==> config.mk <==
export PLATFORM = ihp-sg13g2
export DESIGN_NAME = urv_exceptions
export DESIGN_NICKNAME = d
export VERILOG_FILES = /design/src/rtl/urv_exceptions.sv
export SDC_FILE = /design/constraint.sdc
export NUM_CORES = 1
export LEC_CHECK = 0
export BUFFER_PORTS_ARGS = -buffer_cell sg13g2_buf_1
export CAP_MARGIN = 20
export CORE_MARGIN = 22
export CORE_UTILIZATION = 39
export DETAILED_ROUTE_END_ITERATION = 6
export GPL_ROUTABILITY_DRIVEN = 0
export PLACE_DENSITY = 0.87
export SLEW_MARGIN = 20
export SYNTH_ARGS = -nofsm -noshare
export SYNTH_HDL_FRONTEND = slang
export SYNTH_SLANG_ARGS = --single-unit
==> constraint.sdc <==
create_clock -name clk_i -period 2.3 [get_ports clk_i]
set_clock_uncertainty 0.15 [all_clocks]
set_input_delay 0.46 -clock clk_i [delete_from_list [all_inputs] [get_ports clk_i]]
set_output_delay 0.46 -clock clk_i [all_outputs]
set_load 0.01 [all_outputs]
==> src/rtl/urv_exceptions.sv <==
`default_nettype none
// ============================================================================
// Module      : urv_exceptions
// Description : Machine-mode trap and interrupt controller for the uRV core,
//               sitting in the X (execute) stage. Owns mstatus, mie, mip,
//               mepc and mcause. It decides trap entry and mret return, and
//               drives the pipeline redirect for both.
// Revision    : 1.0 - initial release
// ----------------------------------------------------------------------------
// Parameters:
//   TRAP_VECTOR          fetch address on trap entry (bits [1:0] must be 0)
//   IRQ_SYNC_STAGES      depth of the irq_i synchroniser, 2..3
// Ports:
//   clk_i                core clock
//   rst_i                asynchronous reset, active low
//   x_stall_i            X stage stalled, nothing commits
//   x_kill_i             X instruction squashed, no commit and no trap
//   x_valid_i            X holds a real instruction (not a bubble)
//   x_pc_i               PC of the X instruction
//   x_is_csr_i           X instruction is a CSR access
//   x_csr_sel_i          CSR address of the X instruction
//   x_csr_write_value_i  new CSR value computed by the CSR unit
//   x_is_mret_i          X instruction is mret
//   x_exception_i        X instruction raised a synchronous exception
//   x_exception_cause_i  exception cause code (2, 3 or 11)
//   irq_i                external interrupt, level, asynchronous
//   timer_tick_i         one-cycle pulse on timer compare match
//   csr_*_o              read values of the owned CSRs
//   x_redirect_o         kill younger instructions, fetch from x_redirect_pc_o
//   x_redirect_pc_o      TRAP_VECTOR on trap, mepc on mret
//   x_trap_taken_o       a trap is entered this cycle
// ============================================================================
module urv_exceptions #(
   parameter logic [31:0] TRAP_VECTOR     = 32'h0000_0008,
   parameter int          IRQ_SYNC_STAGES = 2
) (
   input  logic        clk_i,
   input  logic        rst_i,

   input  logic        x_stall_i,
   input  logic        x_kill_i,
   input  logic        x_valid_i,
   input  logic [31:0] x_pc_i,
   input  logic        x_is_csr_i,
   input  logic [11:0] x_csr_sel_i,
   input  logic [31:0] x_csr_write_value_i,
   input  logic        x_is_mret_i,
   input  logic        x_exception_i,
   input  logic [3:0]  x_exception_cause_i,

   input  logic        irq_i,
   input  logic        timer_tick_i,

   output logic [31:0] csr_mstatus_o,
   output logic [31:0] csr_mip_o,
   output logic [31:0] csr_mie_o,
   output logic [31:0] csr_mepc_o,
   output logic [31:0] csr_mcause_o,

   output logic        x_redirect_o,
   output logic [31:0] x_redirect_pc_o,
   output logic        x_trap_taken_o
);

   // CSR addresses handled here
   localparam logic [11:0] c_csr_mstatus = 12'h300;
   localparam logic [11:0] c_csr_mie     = 12'h304;
   localparam logic [11:0] c_csr_mepc    = 12'h341;
   localparam logic [11:0] c_csr_mcause  = 12'h342;
   localparam logic [11:0] c_csr_mip     = 12'h344;

   // Interrupt cause codes
   localparam logic [3:0]  c_cause_ext   = 4'd11;
   localparam logic [3:0]  c_cause_timer = 4'd7;

   // The vector is word aligned whatever the caller passes in
   localparam logic [31:0] c_trap_vector = {TRAP_VECTOR[31:2], 2'b00};

   // -------------------------------------------------------------------------
   // Architectural state
   // -------------------------------------------------------------------------
   logic                       r_mstatus_mie;
   logic                       r_mstatus_mpie;
   logic                       r_mie_mtie;
   logic                       r_mie_meie;
   logic                       r_mip_mtip;
   logic [29:0]                r_mepc;          // mepc[31:2]
   logic                       r_mcause_irq;
   logic [3:0]                 r_mcause_code;
   logic [IRQ_SYNC_STAGES-1:0] r_irq_sync;

   // -------------------------------------------------------------------------
   // Decision logic
   // -------------------------------------------------------------------------
   logic       w_meip;
   logic       w_commit;
   logic       w_int_ext;
   logic       w_int_timer;
   logic       w_trap_req;
   logic       w_trap_taken;
   logic       w_trap_is_irq;
   logic [3:0] w_trap_code;
   logic       w_mret_taken;
   logic       w_csr_we;
   logic       w_unused;

   assign w_meip      = r_irq_sync[IRQ_SYNC_STAGES-1];

   // Qualifying with rst_i makes the redirect drop the instant reset is
   // asserted, even though the X inputs may still look like a trap.
   assign w_commit    = rst_i & x_valid_i & ~x_stall_i & ~x_kill_i;

   assign w_int_ext   = r_mstatus_mie & r_mie_meie & w_meip;
   assign w_int_timer = r_mstatus_mie & r_mie_mtie & r_mip_mtip;

   // A request may exist during a stall; it only fires on a committing cycle,
   // so a stalled instruction keeps its slot until it can actually be replaced.
   assign w_trap_req   = rst_i & x_valid_i & ~x_kill_i
                       & (x_exception_i | w_int_ext | w_int_timer);
   assign w_trap_taken = w_trap_req & w_commit;

   // Priority: synchronous exception, then external, then timer
   always_comb begin
      w_trap_is_irq = 1'b0;
      w_trap_code   = x_exception_cause_i;
      if (!x_exception_i) begin
         w_trap_is_irq = 1'b1;
         w_trap_code   = w_int_ext ? c_cause_ext : c_cause_timer;
      end
   end

   // A trap swallows the X instruction entirely: no mret, no CSR write
   assign w_mret_taken = w_commit & ~w_trap_taken & x_is_mret_i;
   assign w_csr_we     = w_commit & ~w_trap_taken & ~x_is_mret_i & x_is_csr_i;

   // The saved PC is word aligned, so the low PC bits carry no information
   assign w_unused = ^x_pc_i[1:0];

   // -------------------------------------------------------------------------
   // irq_i synchroniser (runs regardless of commit)
   // -------------------------------------------------------------------------
   always_ff @(posedge clk_i or negedge rst_i) begin
      if (!rst_i) begin
         r_irq_sync <= '0;
      end else begin
         r_irq_sync <= {r_irq_sync[IRQ_SYNC_STAGES-2:0], irq_i};
      end
   end

   // -------------------------------------------------------------------------
   // MTIP: sticky, set by the timer tick even without a commit. A tick in
   // the same cycle as a clearing mip write keeps the bit set so that no
   // timer event is lost.
   // -------------------------------------------------------------------------
   always_ff @(posedge clk_i or negedge rst_i) begin
      if (!rst_i) begin
         r_mip_mtip <= 1'b0;
      end else if (timer_tick_i) begin
         r_mip_mtip <= 1'b1;
      end else if (w_csr_we && (x_csr_sel_i == c_csr_mip)) begin
         r_mip_mtip <= x_csr_write_value_i[7];
      end
   end

   // -------------------------------------------------------------------------
   // mstatus / mie / mepc / mcause update
   // -------------------------------------------------------------------------
   always_ff @(posedge clk_i or negedge rst_i) begin
      if (!rst_i) begin
         r_mstatus_mie  <= 1'b0;
         r_mstatus_mpie <= 1'b0;
         r_mie_mtie     <= 1'b0;
         r_mie_meie     <= 1'b0;
         r_mepc         <= '0;
         r_mcause_irq   <= 1'b0;
         r_mcause_code  <= '0;
      end else if (w_trap_taken) begin
         // For interrupts this is the PC of the replaced instruction, which
         // will be re-executed after mret.
         r_mepc         <= x_pc_i[31:2];
         r_mcause_irq   <= w_trap_is_irq;
         r_mcause_code  <= w_trap_code;
         r_mstatus_mpie <= r_mstatus_mie;
         r_mstatus_mie  <= 1'b0;
      end else if (w_mret_taken) begin
         r_mstatus_mie  <= r_mstatus_mpie;
         r_mstatus_mpie <= 1'b1;
      end else if (w_csr_we) begin
         case (x_csr_sel_i)
            c_csr_mstatus: begin
               r_mstatus_mie  <= x_csr_write_value_i[3];
               r_mstatus_mpie <= x_csr_write_value_i[7];
            end
            c_csr_mie: begin
               r_mie_mtie <= x_csr_write_value_i[7];
               r_mie_meie <= x_csr_write_value_i[11];
            end
            c_csr_mepc: begin
               r_mepc <= x_csr_write_value_i[31:2];
            end
            c_csr_mcause: begin
               r_mcause_irq  <= x_csr_write_value_i[31];
               r_mcause_code <= x_csr_write_value_i[3:0];
            end
            default: begin
               // mip is handled with MTIP; other addresses are not ours
            end
         endcase
      end
   end

   // -------------------------------------------------------------------------
   // Read values (unimplemented bits read 0, MPP hardwired to machine mode)
   // -------------------------------------------------------------------------
   assign csr_mstatus_o = {19'b0, 2'b11, 3'b0, r_mstatus_mpie, 3'b0,
                           r_mstatus_mie, 3'b0};
   assign csr_mie_o     = {20'b0, r_mie_meie, 3'b0, r_mie_mtie, 7'b0};
   assign csr_mip_o     = {20'b0, w_meip, 3'b0, r_mip_mtip, 7'b0};
   assign csr_mepc_o    = {r_mepc, 2'b00};
   assign csr_mcause_o  = {r_mcause_irq, 27'b0, r_mcause_code};

   // -------------------------------------------------------------------------
   // Pipeline redirect
   // -------------------------------------------------------------------------
   assign x_trap_taken_o  = w_trap_taken;
   assign x_redirect_o    = w_trap_taken | w_mret_taken;
   assign x_redirect_pc_o = w_trap_taken ? c_trap_vector : csr_mepc_o;

endmodule
`default_nettype wire

Word level (Yosys, flattened, before mapping) --
Index checks and enable logic that the tools add are counted.
Word-level totals: bits in registers 42, bits of input ports 90, output and inout port bits 194, logic and storage cells 74
Cells by class: equality and inequality tests 6, multiplexer cells 26, bitwise operators 22, reductions and logical operators 11
Operators with widths (number):
- 2-to-1 mux 30 bit | 4
- == test 12 x 10 -> 1 bit (second input constant) | 5
- 2-to-1 mux 32 bit | 1
- 2-to-1 mux 4 bit | 6
- 2-to-1 mux 1 bit | 15
- AND 1 bit | 14
- nonzero test 2 bit | 4
- AND reduction 3 bit | 2
- nonzero test 3 bit | 2
- NOT 1 bit | 5
- AND reduction 4 bit | 1
- OR 1 bit | 3
- != test 2 bit (second input constant) | 1
- AND reduction 2 bit | 1
- logical AND 1 bit | 1

Longest topological paths before layout --
Gate-level depths: netlist of run 1.
word-level depth 13, gate-level depth with buffers 8, gate-level depth less buffers 5

Worst setup path after synthesis of run 1 --
OpenSTA, ideal clock, no wires.
path kind input to output, start input port x_exception_i, end output port x_redirect_pc_o[22], arrival 1.190 ns, required time 1.690 ns, path slack 0.500 ns, stages 8, path buffers 3, cells stage by stage buf_2 > inv_1 > o21ai_1 > buf_2 > nand2_1 > inv_1 > buf_1 > nor2_1
Between the ends: cells in the longest elaborated chain, start to end 5
RTL lines:
- start: declaration | line 48 | input logic x_exception_i,
- OR 1 bit (2 in a row) | line 119 | & (x_exception_i | w_int_ext | w_int_timer);
- AND 1 bit | line 119
- AND 1 bit | line 120 | assign w_trap_taken = w_trap_req & w_commit;
- named net x_trap_taken_o | line 62 | output logic x_trap_taken_o
- 2-to-1 mux 32 bit | line 227 | assign x_redirect_pc_o = w_trap_taken ? c_trap_vector : csr_mepc_o;
- end: declaration | line 61 | output logic [31:0] x_redirect_pc_o,
The timed path passes the listed nets, and every way through them passes these cells.

Worst setup path in the final report of run 1 --
start input port x_stall_i, end output port x_redirect_pc_o[10]
Between the ends: cells in the longest elaborated chain, start to end 5
RTL lines:
- start: declaration | line 40 | input logic x_stall_i,
- NOT 1 bit | line 111 | assign w_commit = rst_i & x_valid_i & ~x_stall_i & ~x_kill_i;
- AND 1 bit (2 in a row) | line 111
- AND 1 bit | line 120
- 2-to-1 mux 32 bit | line 227
No other way between the ends.

==> out/results.ini, run 1 <==
[logic_synthesis]
synth.yosys.warnings=1
yosysSeqAreaShare_pct=36.2
synth-main-ff-cell=dfrbpq_1
synthDistinctLibCells=30
netlist_instances=460
synth.largest_area_cell=dfrbpq_1
synth_area_sq_um=5690
avgSynthCellArea_sq_um=12.4
ys_ff_latch=42
yosysTopAreaCellShare_pct=36.2
synthTopCellsByArea=dfrbpq_1 (36%), buf_1 (18%), a22oi_1 (7.2%), or3_1 (6.5%), o21ai_1 (6.2%)

[floorplan]
start_util_pct=40.3
well_tap_count=0
die_area_sq_um=27200
dieHeight_microns=165
num_rows=31
num_io_pins=284
die_w_microns=165
fp.coreArea_sq_um=14100

[setup_path]
path_common_cell=buf_1
path_class=in2out
arrival_ps=1520
worstPathCellList=buf_1 > nor2_1 > and3_2 > nand2_1 > inv_1 > buf_1 > buf_2 > nor2_1 > buf_1
slowest_stage=and3_2
start_kind=input pin
required_ps=1690
crit_path_end_kind=output port
cpPeakStageDelay_ps=180
path_buf_inv=5
critical_path.max_fanout=8
cp_top_family=buffers and inverters

[clock_tree]
clock_path_buffers=2
clock-sinks=42
htreeDepth=3
clk_latency_ps=230
ctsRootBufferMaster=buf_4
clk_pin_slew_worst_paths_ps=40
ctsHoldBuffers=0
numCtsBuffers=9
cts_tree=done
ctsResizeCount=0
post-cts-setup-buffers=0

[cells_and_area]
layout_common_cells=buf_1 (202), tielo (119), inv_1 (44), nor2_1 (43), dfrbpq_1 (42)
antenna_cells=0
mostFrequentLayoutCell=buf_1
design_area_sq_um=7000
final_layout_size_suffix_gt1_share_pct=2.02
fin_nets=731
area_growth_syn_to_layout_pct=23.1

[route]
vias=3227
drc=0
first_pass_iters=4
drtIter0Drc=165
drt_wl_total_mm=18.8
viasPerCell=5.00
final_antenna_net_count=0
wl_per_cell_microns=29.1

[timing]
period_needed_ps=2130
drv_fanout=0
fin_tns_setup_ps=0
slew_headroom_pct=86.6
final.period_utilization_pct=92.6
drv_slew=0
hold_violations=0
grt_setup_unrepaired=no
worst_pin_slew_ps=337
fmax_mhz=469
setup_viol=0

[grt]
gr-total-overflow=0
antenna_found_initial=0
grt_pass1_vias=3430
grt_first_pass_wirelength_mm=25.8
grt_max_degree=9
track_usage_pct=8.89

[placement]
hpwl_mm=16.6
portBuffers=160
placed_cell_area_sq_um=6840

[hold_path]
hp-class=reg2reg

[flow_run]
cap_violations=0

[power_and_ir_drop]
p_per_area_nw_per_um2=286
peakVddDrop_v=0.00413
leakage_nw=472

[status]
outcome=completed

report_power, final:
| group | internal (mW) | switching, mW | total [mW] |
|---|---|---|---|
| logic | 0.185 | 0.325 | 0.509 |
| clock network | 0.152 | 0.179 | 0.331 |
| registers | 1.12 | 0.0439 | 1.16 |
| total | 1.46 | 0.547 | 2.00 |
sequential cells by signal, summed over array words and instances (netlist names):
signal / flops
r_irq_sync: 2
r_mcause_code: 4
r_mcause_irq: 1
r_mepc: 30
r_mie_meie: 1
r_mie_mtie: 1
r_mip_mtip: 1
r_mstatus_mie: 1
r_mstatus_mpie: 1
metal layers:
| metal | track usage [%] | vias up | routed length [microns] |
|---|---|---|---|
| Metal1 | - | 1660 | - |
| Metal2 | 20.0 | 1470 | 8610 |
| Metal3 | 15.5 | 97 | 9540 |
| Metal4 | 0.512 | 0 | 630 |
| Metal5 | 0 | - | 0 |
final cells by class:
type                       instances  area [sq um]
inverter                          38           207
timing repair buffer             203          1480
clock inverter                     6          32.7
sequential                        42          2060
tie                              121           878
fill                             847          7120
multi-input combinational        226          2220
clock buffer                       9           131
cell families after synthesis:
| group | synth area share (%) |
|---|---|
| AO/OA/AOI/OAI | 14.8 |
| flip-flops | 36.2 |
| AND/OR/NAND/NOR | 23.3 |
| buffers and inverters | 24.6 |
| multiplexers | 0.957 |
| other | 0.255 |
synthesized netlist by cell type, types with 4 or more instances:
library cell and number:
dfrbpq_1 42, o21ai_1 39, nand2b_1 33, buf_2 6
buf_1 141, inv_1 38, nand2_1 7, and4_1 5
or3_1 29, nor2_1 43, nor2b_1 4, a21oi_1 4
a22oi_1 38
through the flow:
step                std cells  setup slack [ps]  total power, mW  hold slack (ps)  util (%)
floorplan                 579               500             1.47             33.6         -
global placement          630               233             1.65             35.3      48.4
detailed placement        630               190             1.67             34.2      48.4
CTS                       645               188             2.00             45.7      49.6
global route              645              97.6             2.10             47.9      49.6
finish                    645               170             2.00             46.6      49.6
path summary, 6_finish.rpt:
| path | start | endpoint | slack [ps] | cells after the start |
|---|---|---|---|---|
| max | x_stall_i | x_redirect_pc_o[10] | 170 | 9 |
| min | r_irq_sync[0]$_DFF_PN0_ | r_irq_sync[1]$_DFF_PN0_ | 50 | 0 |
| max reg2reg | r_mie_meie$_DFFE_PN0P_ | r_mepc[7]$_DFFE_PN0P_ | 580 | 9 |
| min reg2reg | r_irq_sync[0]$_DFF_PN0_ | r_irq_sync[1]$_DFF_PN0_ | 50 | 0 |
| max in group asynchronous | rst_i | r_mepc[6]$_DFFE_PN0P_ | 940 | 4 |
| min in group asynchronous | rst_i | r_mepc[19]$_DFFE_PN0P_ | 570 | 2 |
Power figures use the tool's default switching activity.
==> run 2, diff against run 1 <==
- BUFFER_PORTS_ARGS: -buffer_cell sg13g2_buf_1 -> not set
- CORE_MARGIN: 22 -> not set
- DONT_BUFFER_PORTS: not set -> 1
- PLACE_DENSITY: 0.87 -> 0.66
- clock period: 2.3 -> 1.9 ns (I/O delays scaled with it)
==> out/results.ini, run 2 (synthesized netlist as in run 1, its figures left out) <==
[cells_and_area]
largest_register=r_mepc
multi_input_area_sq_um=2220
utilization_pct=41.3
top_regs=r_mepc: 30 flops, r_mcause_code: 4 flops, r_irq_sync: 2 flops
layout_common_cells=tielo (119), nor2_1 (43), inv_1 (43), dfrbpq_1 (40), o21ai_1 (39)
largest_register_ff_count=30
seq_area_sq_um=2060
fin_nets=565
mostFrequentLayoutCell=tielo
design_area_sq_um=5840
final_layout_size_suffix_gt1_share_pct=5.22
nFillCells=913
finalNonFillerCells=479
area_growth_syn_to_layout_pct=2.55
antenna_cells=0

[floorplan]
start_util_pct=40.3
die_area_sq_um=24300
num_io_pins=284
dieHeight_microns=156
fp.coreArea_sq_um=14100
well_tap_count=0
num_rows=31
die_w_microns=156

[placement]
placed_cell_area_sq_um=5630
portBuffers=0
dp_cells=461
hpwl_mm=13.7

[timing]
drv_slew=0
grt_setup_unrepaired=no
hold_violations=0
period_needed_ps=1760
fin_tns_setup_ps=0
setup_viol=0
final.period_utilization_pct=92.7
drv_fanout=0
worst_pin_slew_ps=451
slew_headroom_pct=82.0
fmax_mhz=568

[route]
drt_wl_total_mm=16.3
wl_per_cell_microns=34.1
final_antenna_net_count=0
viasPerCell=5.53
first_pass_iters=5
drc=0
vias=2647
drtIter0Drc=148

[grt]
antenna_found_initial=0
track_usage_pct=8.60
gr-total-overflow=0
grt_pass1_vias=2831
grt_max_degree=46
grt_first_pass_wirelength_mm=22.6

[power_and_ir_drop]
power.total_mw=2.22
leakage_nw=532
p_per_area_nw_per_um2=380
peakVddDrop_v=0.00372

[hold_path]
hp-class=reg2reg
whs_path_depth=0

[clock_tree]
clock-sinks=42
clk_latency_ps=230
clk_pin_slew_worst_paths_ps=50
numCtsBuffers=9
cts_tree=done
htreeDepth=3
ctsRootBufferMaster=buf_4
clock_path_buffers=2

[setup_path]
arrival_ps=1230
path_class=reg2out
required_ps=1370
worstRegToRegCells=10
critical_path.max_fanout=8
crit_path_end_kind=output port
start_kind=register

[flow_run]
cap_violations=0

[status]
outcome=completed

==> run 2: cell types whose count changed in the layout (fill, tap and decap cells not counted), sizes merged <==
cell and change:
dlygate4sd3 +1, buf -167
==> run 2: through the flow <==
step           hold WS (ps)  setup WS, ps
4_1_cts                10.0          41.3
3_3_place_gp           34.4           136
6_report               46.9           139
5_1_grt                57.2         0.762
2_1_floorplan          33.6           260
3_5_place_dp           34.5          79.9
==> run 2: path summary, 6_finish.rpt <==
path,startpoint,slack [ps],end
max in group asynchronous,rst_i,1460,r_mepc[2]$_DFFE_PN0P_
worst max-delay path,r_mstatus_mie$_DFFE_PN0P_,140,x_redirect_pc_o[11]
worst min-delay path,r_irq_sync[0]$_DFF_PN0_,50,r_irq_sync[1]$_DFF_PN0_
worst max register to register,r_mstatus_mie$_DFFE_PN0P_,220,r_mepc[23]$_DFFE_PN0P_
worst min register to register,r_irq_sync[0]$_DFF_PN0_,50,r_irq_sync[1]$_DFF_PN0_
min in group asynchronous,rst_i,100,r_mepc[12]$_DFFE_PN0P_
==> run 2: routing by layer <==
metal,wire (microns),vias up,GRT usage (%)
Metal5,16,-,0
Metal4,143,4,0
Metal3,7740,41,14.3
Metal2,8410,1274,20.8
Metal1,-,1328,-
==> run 2: what timing repair did <==
item / CTS / global route
setup buffers: 1 / 1
pin swaps: 1 / 1
setup endpoints to repair: 30 / 22
hold buffers: 0 / 1
resized for setup: 3 / 3
hold endpoints to repair: 0 / 1
==> run 2: where the power goes <==
group,total (mW),switching [mW],internal [mW]
logic,0.351,0.238,0.113
clock network,0.395,0.211,0.184
registers,1.47,0.117,1.36
total,2.22,0.565,1.65
==> run 2: final cells by class <==
type | count | area share (%)
Clock buffer | 9 | 2.24
Inverter | 38 | 3.58
Tie cell | 121 | 15.0
Multi-Input combinational cell | 226 | 38.1
Clock inverter | 6 | 0.560
Sequential cell | 42 | 35.3
Timing Repair Buffer | 37 | 5.13
==> run 2: critical path: stages, from the launching register on <==
cell	delay, ps
dfrbpq_1	280
inv_1	80
o21ai_1	100
buf_2	110
nand2_2	70
inv_2	60
buf_2	100
buf_2	120
nor2_1	80
==> run 3, diff against run 2 <==
- CORE_MARGIN: not set -> 35
- CTS_BUF_LIST: not set -> sg13g2_buf_8 sg13g2_buf_16
- GPL_TIMING_DRIVEN: not set -> 0
==> out/results.ini, run 3 (synthesized netlist as in run 1, its figures left out) <==
[floorplan]
fp.coreArea_sq_um=14100
start_util_pct=40.3
num_io_pins=284
die_area_sq_um=36400
well_tap_count=0
num_rows=31
die_w_microns=191
dieHeight_microns=191

[power_and_ir_drop]
power_switching_uw=661
power.total_mw=2.54
p_seq_share_pct=58.2
peakVddDrop_v=0.00592
p_int_mw=1.88
p_per_area_nw_per_um2=353
clock_power_share_pct=23.7
pwr-share-comb_pct=18.2
leakage_nw=456
swShare_pct=26.0

[setup_path]
arrival_ps=1710
start_kind=input pin
rr_startpoint=r_mie_meie$_DFFE_PN0P_
reg2reg_slack_ps=120
required_ps=1790
reg2reg_to=r_mepc[14]$_DFFE_PN0P_
path_class=in2reg
critical_path.max_fanout=8
worstRegToRegCells=15
crit_path_end_kind=register

[route]
first_pass_iters=4
drt_wl_total_mm=23.1
final_antenna_net_count=0
drtIter0Drc=156
drc=0
viasPerCell=4.93
wl_per_cell_microns=36.3
vias=3135

[cells_and_area]
mostFrequentLayoutCell=buf_1
final_layout_size_suffix_gt1_share_pct=6.76
nFillCells=886
largest_register_ff_count=30
layout_common_cells=buf_1 (170), tielo (119), inv_1 (42), dfrbpq_1 (42), nor2_1 (40)
fin_nets=722
area_growth_syn_to_layout_pct=26.6
largest_register=r_mepc
finalNonFillerCells=636
utilization_pct=51.0
top_regs=r_mepc: 30 flops, r_mcause_code: 4 flops, r_irq_sync: 2 flops
antenna_cells=0

[placement]
dp_cells=602
hpwl_mm=20.3
portBuffers=0

[clock_tree]
clock-sinks=42
clk_pin_slew_worst_paths_ps=30
cts_tree=done
numCtsBuffers=9
ctsRootBufferMaster=buf_8
clock_path_buffers=2
ctsHoldBuffers=0
htreeDepth=3
clk_latency_ps=170

[grt]
grt_pass1_vias=3264
grt_max_degree=46
gr-usage-metal4_pct=0
grt.metal2_usage_pct=18.6
antenna_found_initial=0
track_usage_pct=8.12
grt_first_pass_wirelength_mm=30.5
busiest_layer=Metal2
gr-total-overflow=0
grtUsagemetal3_pct=14.3

[timing]
setup_viol=0
final.period_utilization_pct=95.8
whs_ps=42.1
slew_headroom_pct=88.9
drv_slew=0
period_needed_ps=1820
worst_pin_slew_ps=279
drv_fanout=0
hold_violations=0
fmax_mhz=550

[flow_run]
cap_violations=0

[hold_path]
hp-start=r_irq_sync[0]$_DFF_PN0_
min_to=r_irq_sync[1]$_DFF_PN0_
whs_path_depth=0
hp-class=reg2reg

[status]
outcome=completed

-- run 3: worst max-delay path by stage --
stage          cells past startpoint  slack (ps)                     end              startpoint
5_1_grt                           13         -10  r_mepc[19]$_DFFE_PN0P_          x_csr_sel_i[9]
3_5_place_dp                      10        -390     x_redirect_pc_o[31]           x_exception_i
4_1_cts                            6          -3            x_redirect_o  r_mie_meie$_DFFE_PN0P_
2_1_floorplan                      8         260     x_redirect_pc_o[22]           x_exception_i
3_3_place_gp                       8         -70     x_redirect_pc_o[31]           x_exception_i
6_report                          13          80  r_mepc[14]$_DFFE_PN0P_          x_csr_sel_i[9]
-- run 3: power by group through the flow --
| stage | Combinational (mW) | Clock (mW) | Sequential (mW) |
|---|---|---|---|
| 2_1_floorplan | 0.335 | 0 | 1.44 |
| 3_3_place_gp | 0.411 | 0 | 1.50 |
| 3_5_place_dp | 0.425 | 0 | 1.50 |
| 4_1_cts | 0.432 | 0.611 | 1.49 |
| 5_1_grt | 0.523 | 0.647 | 1.50 |
| 6_report | 0.463 | 0.602 | 1.48 |
-- run 3: layout make-up --
class | instances | area [sq um] | area share (%)
clock buffer | 9 | 212 | 2.95
inverter | 38 | 210 | 2.92
tie | 121 | 878 | 12.2
buffer | 152 | 1200 | 16.7
multi-input combinational | 226 | 2240 | 31.1
timing repair buffer | 42 | 370 | 5.14
sequential | 42 | 2060 | 28.6
clock inverter | 6 | 32.7 | 0.453
-- run 3: routing by layer --
metal / wire (microns) / up-vias
Metal1: - / 1645
Metal2: 11500 / 1429
Metal3: 11200 / 61
Metal4: 410 / 0
Metal5: 0 / -
-- run 3: per-stage QoR --
| step | area [sq um] | setup WS, ps | TNS, ps |
|---|---|---|---|
| 2_1_floorplan | 6550 | 260 | 0 |
| 3_3_place_gp | 6550 | -70.6 | -1210 |
| 3_5_place_dp | 6720 | -385 | -9590 |
| 4_1_cts | 7060 | -3.31 | -3.31 |
| 5_1_grt | 7200 | -10.6 | -15.6 |
| 6_report | 7200 | 80.2 | 0 |
-- run 3: what timing repair did --
action	4_1_cts	5_1_grt
pin swaps	1	5
gates resized for setup	11	15
setup buffers	9	10
setup endpoints to repair	31	49
-- run 3: worst max-delay path, stage by stage --
cell	delay, ps
nor2b_1	170
nand4_1	200
buf_1	110
buf_1	60
buf_1	60
buf_1	60
buf_1	70
nor2_1	90
o21ai_1	90
buf_2	100
buf_2	80
buf_2	120
a22oi_1	110
